## config.mk

```make
export PLATFORM = ihp-sg13g2
export DESIGN_NAME = a5_keystream_sequencer_flat
export DESIGN_NICKNAME = d
export VERILOG_FILES = /design/src/rtl/a5_keystream_sequencer_if.sv /design/src/rtl/a5_keystream_sequencer.sv /design/src/flat_wrapper.sv
export SDC_FILE = /design/constraint.sdc
export NUM_CORES = 1
export LEC_CHECK = 0
export ABC_AREA = 1
export BUFFER_PORTS_ARGS = -buffer_cell sg13g2_buf_2
export CORE_UTILIZATION = 55
export CTS_BUF_LIST = sg13g2_buf_8
export CTS_CLUSTER_DIAMETER = 100
export DETAILED_ROUTE_END_ITERATION = 12
export PLACE_DENSITY = 0.8
export SYNTH_ARGS = -nofsm -noshare
export SYNTH_HDL_FRONTEND = slang
export SYNTH_SLANG_ARGS = --single-unit
```

## constraint.sdc

```tcl
create_clock -name clk -period 3.79 [get_ports clk]
set_clock_uncertainty 0.1 [all_clocks]
set_input_delay 0.758 -clock clk [delete_from_list [all_inputs] [get_ports clk]]
set_output_delay 0.758 -clock clk [all_outputs]
set_load 0.1 [all_outputs]
```

## src/rtl/a5_keystream_sequencer_if.sv

```systemverilog
`default_nettype none
// +--------------------------------------------------------------------------+
// | a5_keystream_sequencer_if                                                |
// | Config, A5/1 core control and keystream FIFO write-port signal bundle.   |
// | Rev 1.0                                                                  |
// +--------------------------------------------------------------------------+
interface a5_keystream_sequencer_if;
  logic        start;
  logic [63:0] key;
  logic [21:0] frame;
  logic        busy;
  logic        done;
  logic        core_clear;
  logic        core_step;
  logic        core_force;
  logic        core_bit;
  logic        core_ks;
  logic        buf_full;
  logic        buf_wr_en;
  logic [31:0] buf_wr_data;

  modport master (
    input  start, key, frame, core_ks, buf_full,
    output busy, done, core_clear, core_step, core_force, core_bit,
           buf_wr_en, buf_wr_data
  );

  modport slave (
    output start, key, frame, core_ks, buf_full,
    input  busy, done, core_clear, core_step, core_force, core_bit,
           buf_wr_en, buf_wr_data
  );
endinterface
`default_nettype wire

```

## src/rtl/a5_keystream_sequencer.sv

```systemverilog
`default_nettype none
// +--------------------------------------------------------------------------+
// | a5_keystream_sequencer                                                   |
// | Drives an A5/1 core through clear/key/frame/mix and packs keystream into |
// | 32-bit FIFO words. Option macro: A5_SEQ_CONTINUOUS_EN (auto next frame). |
// | Rev 1.0                                                                  |
// +--------------------------------------------------------------------------+
module a5_keystream_sequencer #(
  parameter int NUM_WORDS  = 8,
  parameter int MIX_CYCLES = 100
) (
  input  wire logic                clk,
  input  wire logic                reset,
  a5_keystream_sequencer_if.master bus
);

  localparam logic [2:0] c_IDLE  = 3'd0;
  localparam logic [2:0] c_CLEAR = 3'd1;
  localparam logic [2:0] c_KEY   = 3'd2;
  localparam logic [2:0] c_FRAME = 3'd3;
  localparam logic [2:0] c_MIX   = 3'd4;
  localparam logic [2:0] c_GEN   = 3'd5;
  localparam logic [2:0] c_PUSH  = 3'd6;
  localparam logic [2:0] c_DONE  = 3'd7;

  localparam logic [6:0] c_MIX_LAST  = 7'(MIX_CYCLES - 1);
  localparam logic [7:0] c_WORD_LAST = 8'(NUM_WORDS - 1);

  logic [2:0]  r_state;
  logic [2:0]  w_state_next;
  logic [6:0]  r_bit_cnt;
  logic [7:0]  r_word_cnt;
  logic [31:0] r_shift;
  logic [63:0] r_key;
  logic [21:0] r_frame;
  logic        w_step;
  logic        w_write;

  always_ff @(posedge clk or posedge reset) begin
    if (reset) begin
      r_state <= c_IDLE;
    end else begin
      r_state <= w_state_next;
    end
  end

  always_comb begin
    w_state_next = r_state;
    case (r_state)
      c_IDLE:  if (bus.start) w_state_next = c_CLEAR;
      c_CLEAR: w_state_next = c_KEY;
      c_KEY:   if (r_bit_cnt == 7'd63) w_state_next = c_FRAME;
      c_FRAME: if (r_bit_cnt == 7'd21) w_state_next = c_MIX;
      c_MIX:   if (r_bit_cnt == c_MIX_LAST) w_state_next = c_GEN;
      c_GEN:   if (r_bit_cnt == 7'd31) w_state_next = c_PUSH;
      c_PUSH: begin
        if (!bus.buf_full) begin
          w_state_next = (r_word_cnt == c_WORD_LAST) ? c_DONE : c_GEN;
        end
      end
`ifdef A5_SEQ_CONTINUOUS_EN
      c_DONE:  w_state_next = bus.start ? c_CLEAR : c_IDLE;
`else
      c_DONE:  w_state_next = c_IDLE;
`endif
      default: w_state_next = c_IDLE;
    endcase
  end

  always_comb begin
    w_step          = (r_state == c_KEY) || (r_state == c_FRAME) ||
                      (r_state == c_MIX) || (r_state == c_GEN);
    w_write         = (r_state == c_PUSH) && !bus.buf_full;
    bus.busy        = (r_state != c_IDLE);
    bus.done        = (r_state == c_DONE);
    bus.core_clear  = (r_state == c_CLEAR);
    bus.core_step   = w_step;
    bus.core_force  = (r_state == c_KEY) || (r_state == c_FRAME);
    bus.core_bit    = 1'b0;
    if (r_state == c_KEY) begin
      bus.core_bit = r_key[r_bit_cnt[5:0]];
    end else if (r_state == c_FRAME) begin
      bus.core_bit = r_frame[r_bit_cnt[4:0]];
    end
    bus.buf_wr_en   = w_write;
    bus.buf_wr_data = (r_state == c_PUSH) ? r_shift : 32'd0;
  end

  // The bit counter restarts on every state change so each phase counts from 0.
  always_ff @(posedge clk or posedge reset) begin
    if (reset) begin
      r_bit_cnt  <= 7'd0;
      r_word_cnt <= 8'd0;
      r_shift    <= 32'd0;
      r_key      <= 64'd0;
      r_frame    <= 22'd0;
    end else begin
      if (w_state_next != r_state) begin
        r_bit_cnt <= 7'd0;
      end else if (w_step) begin
        r_bit_cnt <= r_bit_cnt + 7'd1;
      end

      if (w_state_next == c_CLEAR) begin
        r_word_cnt <= 8'd0;
      end else if (w_write) begin
        r_word_cnt <= r_word_cnt + 8'd1;
      end

      if (r_state == c_GEN) begin
        r_shift <= {r_shift[30:0], bus.core_ks};
      end

      if (r_state == c_IDLE && bus.start) begin
        r_key   <= bus.key;
        r_frame <= bus.frame;
      end
`ifdef A5_SEQ_CONTINUOUS_EN
      if (r_state == c_DONE && bus.start) begin
        r_frame <= r_frame + 22'd1;
      end
`endif
    end
  end

endmodule
`default_nettype wire
```

## src/flat_wrapper.sv

```systemverilog
// flat-port wrapper written by rule: the top's interface ports become plain ports
module a5_keystream_sequencer_flat 
#(
  parameter int NUM_WORDS  = 8,
  parameter int MIX_CYCLES = 100
)
  (clk, reset, bus_start, bus_key, bus_frame, bus_core_ks, bus_buf_full, bus_busy, bus_done, bus_core_clear, bus_core_step, bus_core_force, bus_core_bit, bus_buf_wr_en, bus_buf_wr_data);
  a5_keystream_sequencer_if bus_i ();
  input  wire logic clk;
  input  wire logic reset;
  input wire logic [$bits(bus_i.start)-1:0] bus_start;
  input wire logic [$bits(bus_i.key)-1:0] bus_key;
  input wire logic [$bits(bus_i.frame)-1:0] bus_frame;
  input wire logic [$bits(bus_i.core_ks)-1:0] bus_core_ks;
  input wire logic [$bits(bus_i.buf_full)-1:0] bus_buf_full;
  output wire logic [$bits(bus_i.busy)-1:0] bus_busy;
  output wire logic [$bits(bus_i.done)-1:0] bus_done;
  output wire logic [$bits(bus_i.core_clear)-1:0] bus_core_clear;
  output wire logic [$bits(bus_i.core_step)-1:0] bus_core_step;
  output wire logic [$bits(bus_i.core_force)-1:0] bus_core_force;
  output wire logic [$bits(bus_i.core_bit)-1:0] bus_core_bit;
  output wire logic [$bits(bus_i.buf_wr_en)-1:0] bus_buf_wr_en;
  output wire logic [$bits(bus_i.buf_wr_data)-1:0] bus_buf_wr_data;
  assign bus_i.start = bus_start;
  assign bus_i.key = bus_key;
  assign bus_i.frame = bus_frame;
  assign bus_i.core_ks = bus_core_ks;
  assign bus_i.buf_full = bus_buf_full;
  assign bus_busy = bus_i.busy;
  assign bus_done = bus_i.done;
  assign bus_core_clear = bus_i.core_clear;
  assign bus_core_step = bus_i.core_step;
  assign bus_core_force = bus_i.core_force;
  assign bus_core_bit = bus_i.core_bit;
  assign bus_buf_wr_en = bus_i.buf_wr_en;
  assign bus_buf_wr_data = bus_i.buf_wr_data;
  a5_keystream_sequencer #(.NUM_WORDS(NUM_WORDS), .MIX_CYCLES(MIX_CYCLES)) u_core (.clk(clk), .reset(reset), .bus(bus_i));
endmodule
```

## Word-level counts from Yosys, hierarchy flattened

Index checks and enable logic that the tools add are counted.

- Flip-flop bits (word level): 136
- Bits of input ports: 91
- Output and inout bits: 39
- Logic and storage cells: 53

- Add/sub/neg operators: 2
- Order comparisons: 2
- Equal/unequal tests: 14
- Mux-type cells: 19
- Reductions and logical operators: 10

Operators by type and width:

| cell | number |
|---|---|
| $mux W32 | 1 |
| $pmux W3 S8 | 1 |
| $mux W3 | 6 |
| $mux W8 | 2 |
| $eq A7 B5 Y1 const B | 2 |
| $mux W7 | 2 |
| $eq A3 B3 Y1 const B | 4 |
| $add A8 B1 Y8 const B | 1 |
| $eq A8 B3 Y1 const B | 1 |
| $add A7 B1 Y7 const B | 1 |
| $eq A7 B6 Y1 const B | 1 |
| $eq A7 B7 Y1 const B | 1 |
| $lt A6 B7 Y1 const B | 1 |
| $bmux W1 S6 | 1 |
| $eq A3 B1 Y1 const B | 2 |
| $eq A3 B2 Y1 const B | 2 |
| $lt A5 B6 Y1 const B | 1 |
| $bmux W1 S5 | 1 |
| $mux W1 | 4 |
| $reduce_bool A2 Y1 | 2 |
| $logic_not A3 Y1 | 1 |
| $logic_or A1 B1 Y1 | 3 |
| $ne A3 B3 Y1 | 1 |
| $reduce_bool A3 Y1 | 1 |
| 3 further kinds | 4 |

## Longest topological paths before layout

Gate-level depths: netlist of the first run.

- Word-level depth: 6
- Gate-level depth with buffers: 14
- Mapped depth without buffers: 13

## Least setup slack after synthesis of the first run

Ideal clock, no wire load.

- Kind: reg-to-output
- From: register u_core.r_bit_cnt[0]
- To: output port bus_core_bit
- Arrival: 1.331 ns
- Required time: 2.932 ns
- Slack: 1.601 ns
- Stages on the path, launching flop included: 15
- Path buffers: 3
- Cell sequence: dfrbpq_1 > buf_16 > inv_8 > buf_8 > buf_2 > nand3_1 > nand2_1 > nor2_1 > nand2_1 > nand2_1 > nand2_1 > a21oi_1 > nor2_1 > nand2_1 > nand2_1

- Cells in the longest elaborated chain, start to end: 4
- Elaborated cells between the ends (all ways): 6
- Classes of those cells: 6 x mux

RTL lines:

| element | line | source |
|---|---|---|
| start, declared | a5_keystream_sequencer.sv:31 | `logic [6:0] r_bit_cnt;` |
| start signal, assigned | a5_keystream_sequencer.sv:101 | `r_bit_cnt <= r_bit_cnt + 7'd1;` |
| $bmux W1 S5 | a5_keystream_sequencer.sv:83 | `bus.core_bit = r_frame[r_bit_cnt[4:0]];` |
| $mux W1 (not written as such) | a5_keystream_sequencer.sv:83 |  |
| $mux W1 | a5_keystream_sequencer.sv:82 | `end else if (r_state == c_FRAME) begin` |
| $mux W1 * | a5_keystream_sequencer.sv:80 | `if (r_state == c_KEY) begin` |
| end, declared | flat_wrapper.sv:21 | `output wire logic [$bits(bus_i.core_bit)-1:0] bus_core_bit;` |

Mark *: on every way between the ends. The rest lies on a longest branch, timed or not. The select of a mux whose other input is x is not followed.

## Worst setup path after layout of the first run

Ends and elaborated chain as after synthesis.

==> results.sh, run 1 <==
export IMPL_violations="max-fanout violations"
export IMPL_antenna_found_initial=0
export IMPL_metal2_length_um=12300
export IMPL_syn_nets=832
export IMPL_io_buffers=129
export IMPL_critPathTopFamily="buffers and inverters"
export IMPL_die_area_um2=34000
export IMPL_crit_path_end_kind="output port"
export IMPL_powerDensity_nw_per_um2=239
export IMPL_synth_seq_area_share_pct=54.3
export IMPL_tritoncts="done"
export IMPL_synth_top_area_share_pct=54.3
export IMPL_htreeDepth=5
export IMPL_drv_slew=0
export IMPL_final_min_clock_period_ns=2.80
export IMPL_root_buffer="buf_8"
export IMPL_dp_slack_ns=1.32
export IMPL_clk_pin_slew_ns=0.03
export IMPL_taps=0
export IMPL_grt_start_max_net_pins=17
export IMPL_layout_setup_ws_ns=0.992
export IMPL_first_pass_iters=4
export IMPL_yosysTopAreaCell="dfrbpq_1"
export IMPL_std_cell_rows=39
export IMPL_wl_per_cell_um=25.3
export IMPL_cts_setup_buffers=0
export IMPL_syn_to_final_growth_pct=19.5
export IMPL_die_w_um=184
export IMPL_pin_count=130
export IMPL_grt_pass1_vias=5622
export IMPL_synth_main_ff_cell="dfrbpq_1"
export IMPL_clk_latency_ns=0.30
export IMPL_synthTopCellsByArea="dfrbpq_1 54%, nand2_1 8.5%, mux2_1 8.1%"
export IMPL_netlist_instances=741
export IMPL_syn_avg_cell_area_um2=16.5
export IMPL_grt_overflow=0
export IMPL_rsz0062_at_grt="false"
export IMPL_grt_pass1_wl_um=38000
export IMPL_cp_slowest_stage_delay_ns=0.27
export IMPL_slew_headroom_pct=82.2
export IMPL_drive_gt1_share_pct=21.7
export IMPL_max_clock_freq_ghz=0.357
export IMPL_hold_viol_final=0
export IMPL_final_antenna_net_count=0
export IMPL_slowest_stage="dfrbpq_1"
export IMPL_yosys_warnings=1
export IMPL_diodes=0
export IMPL_vias=5549
export IMPL_nets=1045
export IMPL_core_area_um2=21900
export IMPL_wl_metal3_um=10900
export IMPL_ctsResizeCount=0
export IMPL_crit_path_cell_trace="inv_8 -> buf_1 -> buf_1 -> buf_1 -> o21ai_1 -> a21oi_1 -> nor2_1 -> nand2_1 -> a21oi_1 -> nor2_1 -> nand2_1 -> nand2_1 -> buf_2"
export IMPL_cts_made_buffers=49
export IMPL_drc=0
export IMPL_drv_fanout=1
export IMPL_fin_tns_setup_ns=0
export IMPL_critical_path_buf_inv_count=5
export IMPL_fin_crit_sh_pct=73.8
export IMPL_viasPerCell=5.78
export IMPL_synth_most_common_cell="nand2_1"
export IMPL_drt_iter0_markers=293
export IMPL_critPathMaxFanout=8
export IMPL_die_h_um=184
export IMPL_hpwl_um=18500
export IMPL_ys_types=31
export IMPL_critPathKind="flop to output port"
export IMPL_place_gp_congestion=0.542
export IMPL_wl_metal4_um=1080
export IMPL_start_util_pct=55.9
export IMPL_crit_path_start_kind="flop"
export IMPL_cts_sinks=136
export IMPL_vdd_drop_max_uv=6810
export IMPL_finalSetupViolCount=0
export IMPL_crit_required_ns=2.93
export IMPL_r2r_setup_slack_ns=1.82
export IMPL_clk_path_buf_depth=3
export IMPL_grt_usage_pct=9.79
export IMPL_outcome="finished with violations"
export IMPL_hold_path_class="flop to flop"
export IMPL_worst_pin_slew_ns=0.445
export IMPL_holdBufCountCts=0
export IMPL_synth_seq_cells=136
export IMPL_worst_ep_arrival_time_ns=1.94
export IMPL_leakagePower_nw=554
export IMPL_wl_um=24300
export IMPL_maxCapViolations=0
export IMPL_synth_commonest_cells="143 x nand2_1, 136 x dfrbpq_1, 82 x o21ai_1"
export IMPL_syn_area_um2=12300
==> placed cells by master, fill, tap and decap left out, types with 3 or more instances in the layout <==
cell type  Yosys  layout
a21oi_1       24      24
a21oi_2        7       7
a22oi_1        3       3
buf_1         12      74
buf_2         18     129
buf_8          5      49
dfrbpq_1     136     136
inv_1         78      86
inv_2          4       4
inv_4          3       3
mux2_1        55      55
nand2_1      143     143
nand2_2        6       6
nand2b_1      14      14
nand3_1       27      27
nand4_1        4       4
nor2_1        76      76
nor2_2         4       4
nor2b_1        9       9
nor3_1        10      10
nor3_2         4       4
o21ai_1       82      82
xnor2_1        5       5
==> flip-flops by register name (all words and copies together), names as in the netlist <==
register           cells
u_core.r_key          64
u_core.r_shift        32
u_core.r_frame        22
u_core.r_word_cnt      8
u_core.r_bit_cnt       7
u_core.r_state         3
==> report_power, final <==
part	total [mW]	switching (mW)	internal, mW
logic	0.103	0.0491	0.0539
clock network	1.41	0.465	0.950
registers	1.98	0.0161	1.97
==> cell type report <==
| class | instances | area (µm²) |
|---|---|---|
| clock inverter | 8 | 43.5 |
| fill | 1042 | 7290 |
| sequential | 136 | 6660 |
| clock buffer | 49 | 1160 |
| multi-input combinational | 478 | 4580 |
| inverter | 86 | 504 |
| timing repair buffer | 203 | 1710 |
==> worst reg2reg max path, stage delays in order (launching register included) <==
cell      delay (ns)
dfrbpq_1        0.21
inv_4           0.04
nand2_1         0.09
nor2_1          0.10
buf_1           0.17
buf_1           0.18
buf_1           0.18
buf_1           0.16
buf_1           0.15
buf_1           0.15
buf_1           0.18
nand2_1         0.08
o21ai_1         0.05
==> final timing paths <==
path / end / cells past startpoint / from
max in group asynchronous: u_core.r_key[41] / 5 / reset
setup / recovery: bus_core_bit / 13 / u_core.r_bit_cnt[0]
hold / removal: u_core.r_word_cnt[1] / 2 / u_core.r_word_cnt[1]
hold reg to reg: u_core.r_word_cnt[1] / 2 / u_core.r_word_cnt[1]
setup reg to reg: u_core.r_shift[8] / 12 / u_core.r_state[1]
min in group asynchronous: u_core.r_frame[14] / 3 / reset
==> layer usage <==
layer   share of wire (%)  global-route usage [%]
Metal2                 51                    24.7
Metal3                 45                    15.3
Metal4                4.5                   0.172
Metal5               0.11                       0
==> per-stage QoR <==
stage | util [%] | power (mW) | cells | hold slack [ns] | area, µm²
floorplan | - | 2.05 | 741 | 0.162 | 12300
global placement | 61.3 | 2.10 | 903 | 0.170 | 13500
detailed placement | 61.3 | 2.10 | 903 | 0.176 | 13500
CTS | 66.8 | 3.51 | 960 | 0.182 | 14600
global route | 66.8 | 3.60 | 960 | 0.195 | 14600
finish | 66.8 | 3.50 | 960 | 0.184 | 14600
==> logic make-up after synthesis <==
group	Yosys count	synth area share, %
AOI/OAI and AO/OA	117	9.04
xor gates and xnor gates	5	0.592
buffers and inverters	127	8.33
DFF	136	54.3
muxes	55	8.14
and+or+nand+nor	301	19.6
(Power assumes the default switching activity.)
==> inputs of run 2 (changes only) <==
==> constraint.sdc (replaced) <==
create_clock -name clk -period 2.8 [get_ports clk]
set_clock_uncertainty 0.1 [all_clocks]
set_input_delay 0.56 -clock clk [delete_from_list [all_inputs] [get_ports clk]]
set_output_delay 0.56 -clock clk [all_outputs]
set_load 0.1 [all_outputs]
==> results.sh, run 2 (same netlist as run 1, synthesis figures left out) <==
export IMPL_outcome="finished with violations"
export IMPL_violations="max-fanout violations"
export IMPL_grt_usage_pct=9.35
export IMPL_syn_to_final_growth_pct=19.5
export IMPL_critPathKind="flop to output port"
export IMPL_antenna_found_initial=0
export IMPL_place_inst=902
export IMPL_clk_pin_slew_ns=0.03
export IMPL_nets=1044
export IMPL_grt_pass1_vias=5678
export IMPL_worst_ep_arrival_time_ns=1.91
export IMPL_cts_setup_buffers=0
export IMPL_final_min_clock_period_ns=2.57
export IMPL_first_pass_iters=5
export IMPL_gr_usage_metal4_pct=0.119
export IMPL_fin_tns_setup_ns=0
export IMPL_max_clock_freq_ghz=0.389
export IMPL_reg_top3="u_core.r_key: 64 flops, u_core.r_shift: 32 flops, u_core.r_frame: 22 flops"
export IMPL_wl_um=23100
export IMPL_clk_latency_ns=0.30
export IMPL_wl_per_cell_um=24.0
export IMPL_tritoncts="done"
export IMPL_layout_commonest_cell="nand2_1"
export IMPL_switching_share_pct=15.0
export IMPL_ctsResizeCount=0
export IMPL_hpwl_um=18000
export IMPL_vdd_drop_max_uv=5200
export IMPL_drv_fanout=1
export IMPL_regMostFlops="u_core.r_key"
export IMPL_fin_crit_sh_pct=91.8
export IMPL_std_cell_rows=39
export IMPL_hold_path_class="flop to flop"
export IMPL_grt_overflow=0
export IMPL_final_cell_mix="143 x nand2_1, 136 x dfrbpq_1, 132 x buf_2, 85 x inv_1, 82 x o21ai_1"
export IMPL_root_buffer="buf_8"
export IMPL_p_int_mw=4.02
export IMPL_largest_register_ffs=64
export IMPL_fin_cells=959
export IMPL_rsz0062_at_grt="false"
export IMPL_crit_path_end_kind="output port"
export IMPL_core_area_um2=21900
export IMPL_viasPerCell=5.62
export IMPL_leakagePower_nw=553
export IMPL_drive_gt1_share_pct=22.1
export IMPL_finalSetupViolCount=0
export IMPL_grtUsagemetal2_pct=22.6
export IMPL_powerDensity_nw_per_um2=323
export IMPL_hold_viol_final=0
export IMPL_critPathMaxFanout=8
export IMPL_die_area_um2=34000
export IMPL_worst_pin_slew_ns=0.458
export IMPL_crit_required_ns=2.14
export IMPL_diodes=0
export IMPL_grt_pass1_wl_um=36900
export IMPL_use_metal3_pct=15.5
export IMPL_drc=0
export IMPL_grt_start_max_net_pins=17
export IMPL_die_h_um=184
export IMPL_die_w_um=184
export IMPL_comb_power_share_pct=2.9
export IMPL_io_buffers=129
export IMPL_slew_headroom_pct=81.7
export IMPL_grt_busiest_layer="Metal2"
export IMPL_p_switching_mw=0.711
export IMPL_final_antenna_net_count=0
export IMPL_cts_sinks=136
export IMPL_maxCapViolations=0
export IMPL_clk_path_buf_depth=3
export IMPL_htreeDepth=5
export IMPL_cts_made_buffers=49
export IMPL_drv_slew=0
export IMPL_vias=5393
export IMPL_drt_iter0_markers=311
export IMPL_place_gp_congestion=0.533
export IMPL_start_util_pct=55.9
export IMPL_holdBufCountCts=0
export IMPL_clock_power_share_pct=40.4
export IMPL_pin_count=130
export IMPL_taps=0
export IMPL_crit_path_start_kind="flop"
export IMPL_seq_power_share_pct=56.7
[run 2: power groups by stage]
| stage | Sequential (mW) | Combinational [mW] | Clock, mW |
|---|---|---|---|
| final | 2.68 | 0.137 | 1.91 |
| after global routing | 2.69 | 0.152 | 2.03 |
| after CTS | 2.68 | 0.137 | 1.93 |
| after detailed placement | 2.70 | 0.137 | 0 |
| after global placement | 2.70 | 0.134 | 0 |
| after floorplan | 2.70 | 0.0711 | 0 |
[run 2: worst max-delay path: stages, from the launching register on]
cell and delay, ns:
dfrbpq_1 0.23, buf_1 0.19, nor2_2 0.16, buf_1 0.23, nand3_1 0.12, nand2_1 0.05, nor2_1 0.03, nand2_1 0.04
nand2_1 0.06, nand2_1 0.04, nand2_1 0.05, nor2b_1 0.08, nand2_1 0.06, nand2_1 0.06, buf_2 0.22
[run 2: worst paths after layout]
path	from	to	slack, ns	cells past startpoint
min	u_core.r_word_cnt[1]	u_core.r_word_cnt[1]	0.18	2
min reg2reg	u_core.r_word_cnt[1]	u_core.r_word_cnt[1]	0.18	2
min in group asynchronous	reset	u_core.r_key[10]	0.44	2
max reg2reg	u_core.r_bit_cnt[1]	u_core.r_bit_cnt[1]	0.83	9
max	u_core.r_bit_cnt[1]	bus_core_bit	0.23	14
max in group asynchronous	reset	u_core.r_frame[12]	1.47	5
[run 2: through the flow]
step	hold WS [ns]	cell area (µm²)	worst slack, ns	total power [mW]	util, %
global placement	0.171	13500	0.552	2.84	61.3
floorplan	0.162	12300	0.745	2.77	-
detailed placement	0.175	13500	0.529	2.84	61.3
finish	0.182	14600	0.229	4.73	66.8
CTS	0.182	14600	0.209	4.76	66.8
global route	0.192	14600	0.0433	4.87	66.8
[run 2: area by class of cell]
cell class              count  area, µm²
clock inverters             8       43.5
multi-input cells         478       4580
inverters                  86        506
flip-flops and latches    136       6660
fillers                  1055       7290
clock buffers              49       1160
repair buffers            202       1710
[run 2: metal layers]
| metal | vias up | routed length, µm |
|---|---|---|
| Metal2 | 2359 | 11600 |
| Metal5 | - | 6 |
| Metal4 | 2 | 648 |
| Metal1 | 2923 | - |
| Metal3 | 109 | 10800 |
==> inputs of run 3 (changes only) <==
--- a/config.mk
+++ b/config.mk
@@ -7,11 +7,13 @@
 export LEC_CHECK = 0
 export ABC_AREA = 1
 export BUFFER_PORTS_ARGS = -buffer_cell sg13g2_buf_2
-export CORE_UTILIZATION = 55
+export CELL_PAD_IN_SITES_DETAIL_PLACEMENT = 1
+export CELL_PAD_IN_SITES_GLOBAL_PLACEMENT = 1
+export CORE_UTILIZATION = 46
 export CTS_BUF_LIST = sg13g2_buf_8
 export CTS_CLUSTER_DIAMETER = 100
 export DETAILED_ROUTE_END_ITERATION = 12
-export PLACE_DENSITY = 0.8
+export PLACE_DENSITY_LB_ADDON = 0.1
 export SYNTH_ARGS = -nofsm -noshare
 export SYNTH_HDL_FRONTEND = slang
 export SYNTH_SLANG_ARGS = --single-unit
==> results.sh, run 3 (same netlist as run 1, synthesis figures left out) <==
export IMPL_final_util_pct=56.8
export IMPL_drv_slew=0
export IMPL_cts_setup_buffers=0
export IMPL_core_area_um2=25800
export IMPL_slew_headroom_pct=82.9
export IMPL_switching_share_pct=15.3
export IMPL_critPathTopFamily="buffers and inverters"
export IMPL_cts_sinks=136
export IMPL_comb_power_share_pct=3.0
export IMPL_p_switching_mw=0.728
export IMPL_grt_pass1_vias=6186
export IMPL_final_fill_count=1735
export IMPL_hold_viol_final=0
export IMPL_die_area_um2=39300
export IMPL_drt_iter0_markers=238
export IMPL_powerDensity_nw_per_um2=324
export IMPL_grt_pass1_wl_um=41200
export IMPL_finalSetupViolCount=0
export IMPL_final_cell_mix="143 x nand2_1, 136 x dfrbpq_1, 133 x buf_2, 85 x inv_1, 82 x o21ai_1"
export IMPL_crit_path_start_kind="flop"
export IMPL_vias=5580
export IMPL_critPathKind="flop to output port"
export IMPL_cts_made_buffers=49
export IMPL_die_h_um=198
export IMPL_wl_um=26300
export IMPL_reg_top3="u_core.r_key: 64 flops, u_core.r_shift: 32 flops, u_core.r_frame: 22 flops"
export IMPL_critical_path_buf_inv_count=3
export IMPL_wl_per_cell_um=27.4
export IMPL_p_int_mw=4.02
export IMPL_diodes=0
export IMPL_crit_required_ns=2.14
export IMPL_first_pass_iters=4
export IMPL_syn_to_final_growth_pct=19.6
export IMPL_layout_commonest_cell="nand2_1"
export IMPL_nets=1046
export IMPL_wl_metal4_um=426
export IMPL_htreeDepth=5
export IMPL_critPathMaxFanout=8
export IMPL_hold_path_class="flop to flop"
export IMPL_violations="max-fanout violations"
export IMPL_antenna_found_initial=0
export IMPL_tritoncts="done"
export IMPL_grt_overflow=0
export IMPL_worst_ep_arrival_time_ns=1.89
export IMPL_pin_count=130
export IMPL_final_min_clock_period_ns=2.55
export IMPL_regMostFlops="u_core.r_key"
export IMPL_grt_usage_pct=9.07
export IMPL_io_buffers=129
export IMPL_taps=0
export IMPL_crit_path_end_kind="output port"
export IMPL_hpwl_um=20500
export IMPL_ctsResizeCount=0
export IMPL_std_cell_rows=42
export IMPL_clk_pin_slew_ns=0.02
export IMPL_viasPerCell=5.81
export IMPL_holdBufCountCts=0
export IMPL_cp_slowest_stage_delay_ns=0.25
export IMPL_maxCapViolations=0
export IMPL_metal2_length_um=13800
export IMPL_fin_crit_sh_pct=90.9
export IMPL_drive_gt1_share_pct=22.2
export IMPL_leakagePower_nw=694
export IMPL_place_gp_congestion=0.522
export IMPL_max_clock_freq_ghz=0.393
export IMPL_root_buffer="buf_8"
export IMPL_wl_metal3_um=12100
export IMPL_vdd_drop_max_uv=5260
export IMPL_rsz0062_at_grt="false"
export IMPL_seq_power_share_pct=56.5
export IMPL_clock_power_share_pct=40.5
export IMPL_drv_fanout=1
export IMPL_slowest_stage="dfrbpq_1"
export IMPL_fin_tns_setup_ns=0
export IMPL_drc=0
export IMPL_crit_path_cell_trace="buf_1 -> nor2_2 -> buf_1 -> a22oi_1 -> a21oi_1 -> o21ai_1 -> nor2_1 -> nand2_1 -> nand2_1 -> buf_2"
export IMPL_largest_register_ffs=64
export IMPL_grt_start_max_net_pins=17
export IMPL_outcome="finished with violations"
export IMPL_start_util_pct=47.5
export IMPL_clk_path_buf_depth=3
export IMPL_final_antenna_net_count=0
export IMPL_worst_pin_slew_ns=0.429
export IMPL_die_w_um=198
export IMPL_clk_latency_ns=0.31
run 3: cell types whose count changed in the layout (fill, tap and decap cells not counted):
cell / before / now
buf_1: 70 / 71
buf_2: 132 / 133
run 3: metal layers:
| metal | GRT usage, % | vias up | share of wire [%] |
|---|---|---|---|
| Metal3 | 14.9 | 70 | 46 |
| Metal4 | 0.0564 | 0 | 1.6 |
| Metal5 | 0 | - | 0 |
| Metal1 | - | 2934 | - |
| Metal2 | 22.1 | 2576 | 52 |
run 3: worst register-to-register path, stage by stage, from the launching register on:
cell and delay, ns:
dfrbpq_1 0.27, inv_8 0.05, buf_1 0.14, buf_1 0.18, buf_1 0.11, nor2_1 0.06
nand3_1 0.14, nand2_2 0.06, o21ai_1 0.06, nor3_2 0.11, nand3_1 0.39, a21oi_2 0.13
run 3: path summary, 6_finish.rpt:
kind	slack (ns)	depth (start not counted)	endpoint	startpoint
hold / removal	0.19	2	u_core.r_shift[29]	u_core.r_shift[28]
hold reg to reg	0.19	2	u_core.r_shift[29]	u_core.r_shift[28]
setup / recovery	0.25	10	bus_core_bit	u_core.r_bit_cnt[0]
max in group asynchronous	1.48	5	u_core.r_frame[20]	reset
setup reg to reg	0.86	11	u_core.r_bit_cnt[0]	u_core.r_bit_cnt[0]
min in group asynchronous	0.45	2	u_core.r_key[18]	reset
run 3: final cells by class:
| type | count | area (µm²) | area share, % |
|---|---|---|---|
| repair buffers | 204 | 1720 | 11.7 |
| multi-input cells | 478 | 4580 | 31.2 |
| clock inverters | 8 | 43.5 | 0.297 |
| flip-flops and latches | 136 | 6660 | 45.4 |
| inverters | 86 | 506 | 3.45 |
| clock buffers | 49 | 1160 | 7.88 |
run 3: power groups by stage:
stage / Sequential (mW) / Combinational [mW] / Clock [mW]
final: 2.68 / 0.142 / 1.93
after global routing: 2.69 / 0.157 / 2.04
after CTS: 2.69 / 0.144 / 1.94
after detailed placement: 2.70 / 0.143 / 0
after global placement: 2.70 / 0.138 / 0
after floorplan: 2.70 / 0.0711 / 0
run 3: per-stage QoR:
stage                     setup WS, ns  area [µm²]  total power, mW  hold WS, ns  std cells
after floorplan                  0.745       12300             2.77        0.162        741
after global placement           0.667       13500             2.84        0.173        904
after detailed placement         0.606       13500             2.85        0.180        904
after CTS                        0.270       14700             4.77        0.185        961
after global routing            0.0450       14700             4.88        0.205        961
final                            0.255       14700             4.75        0.187        961
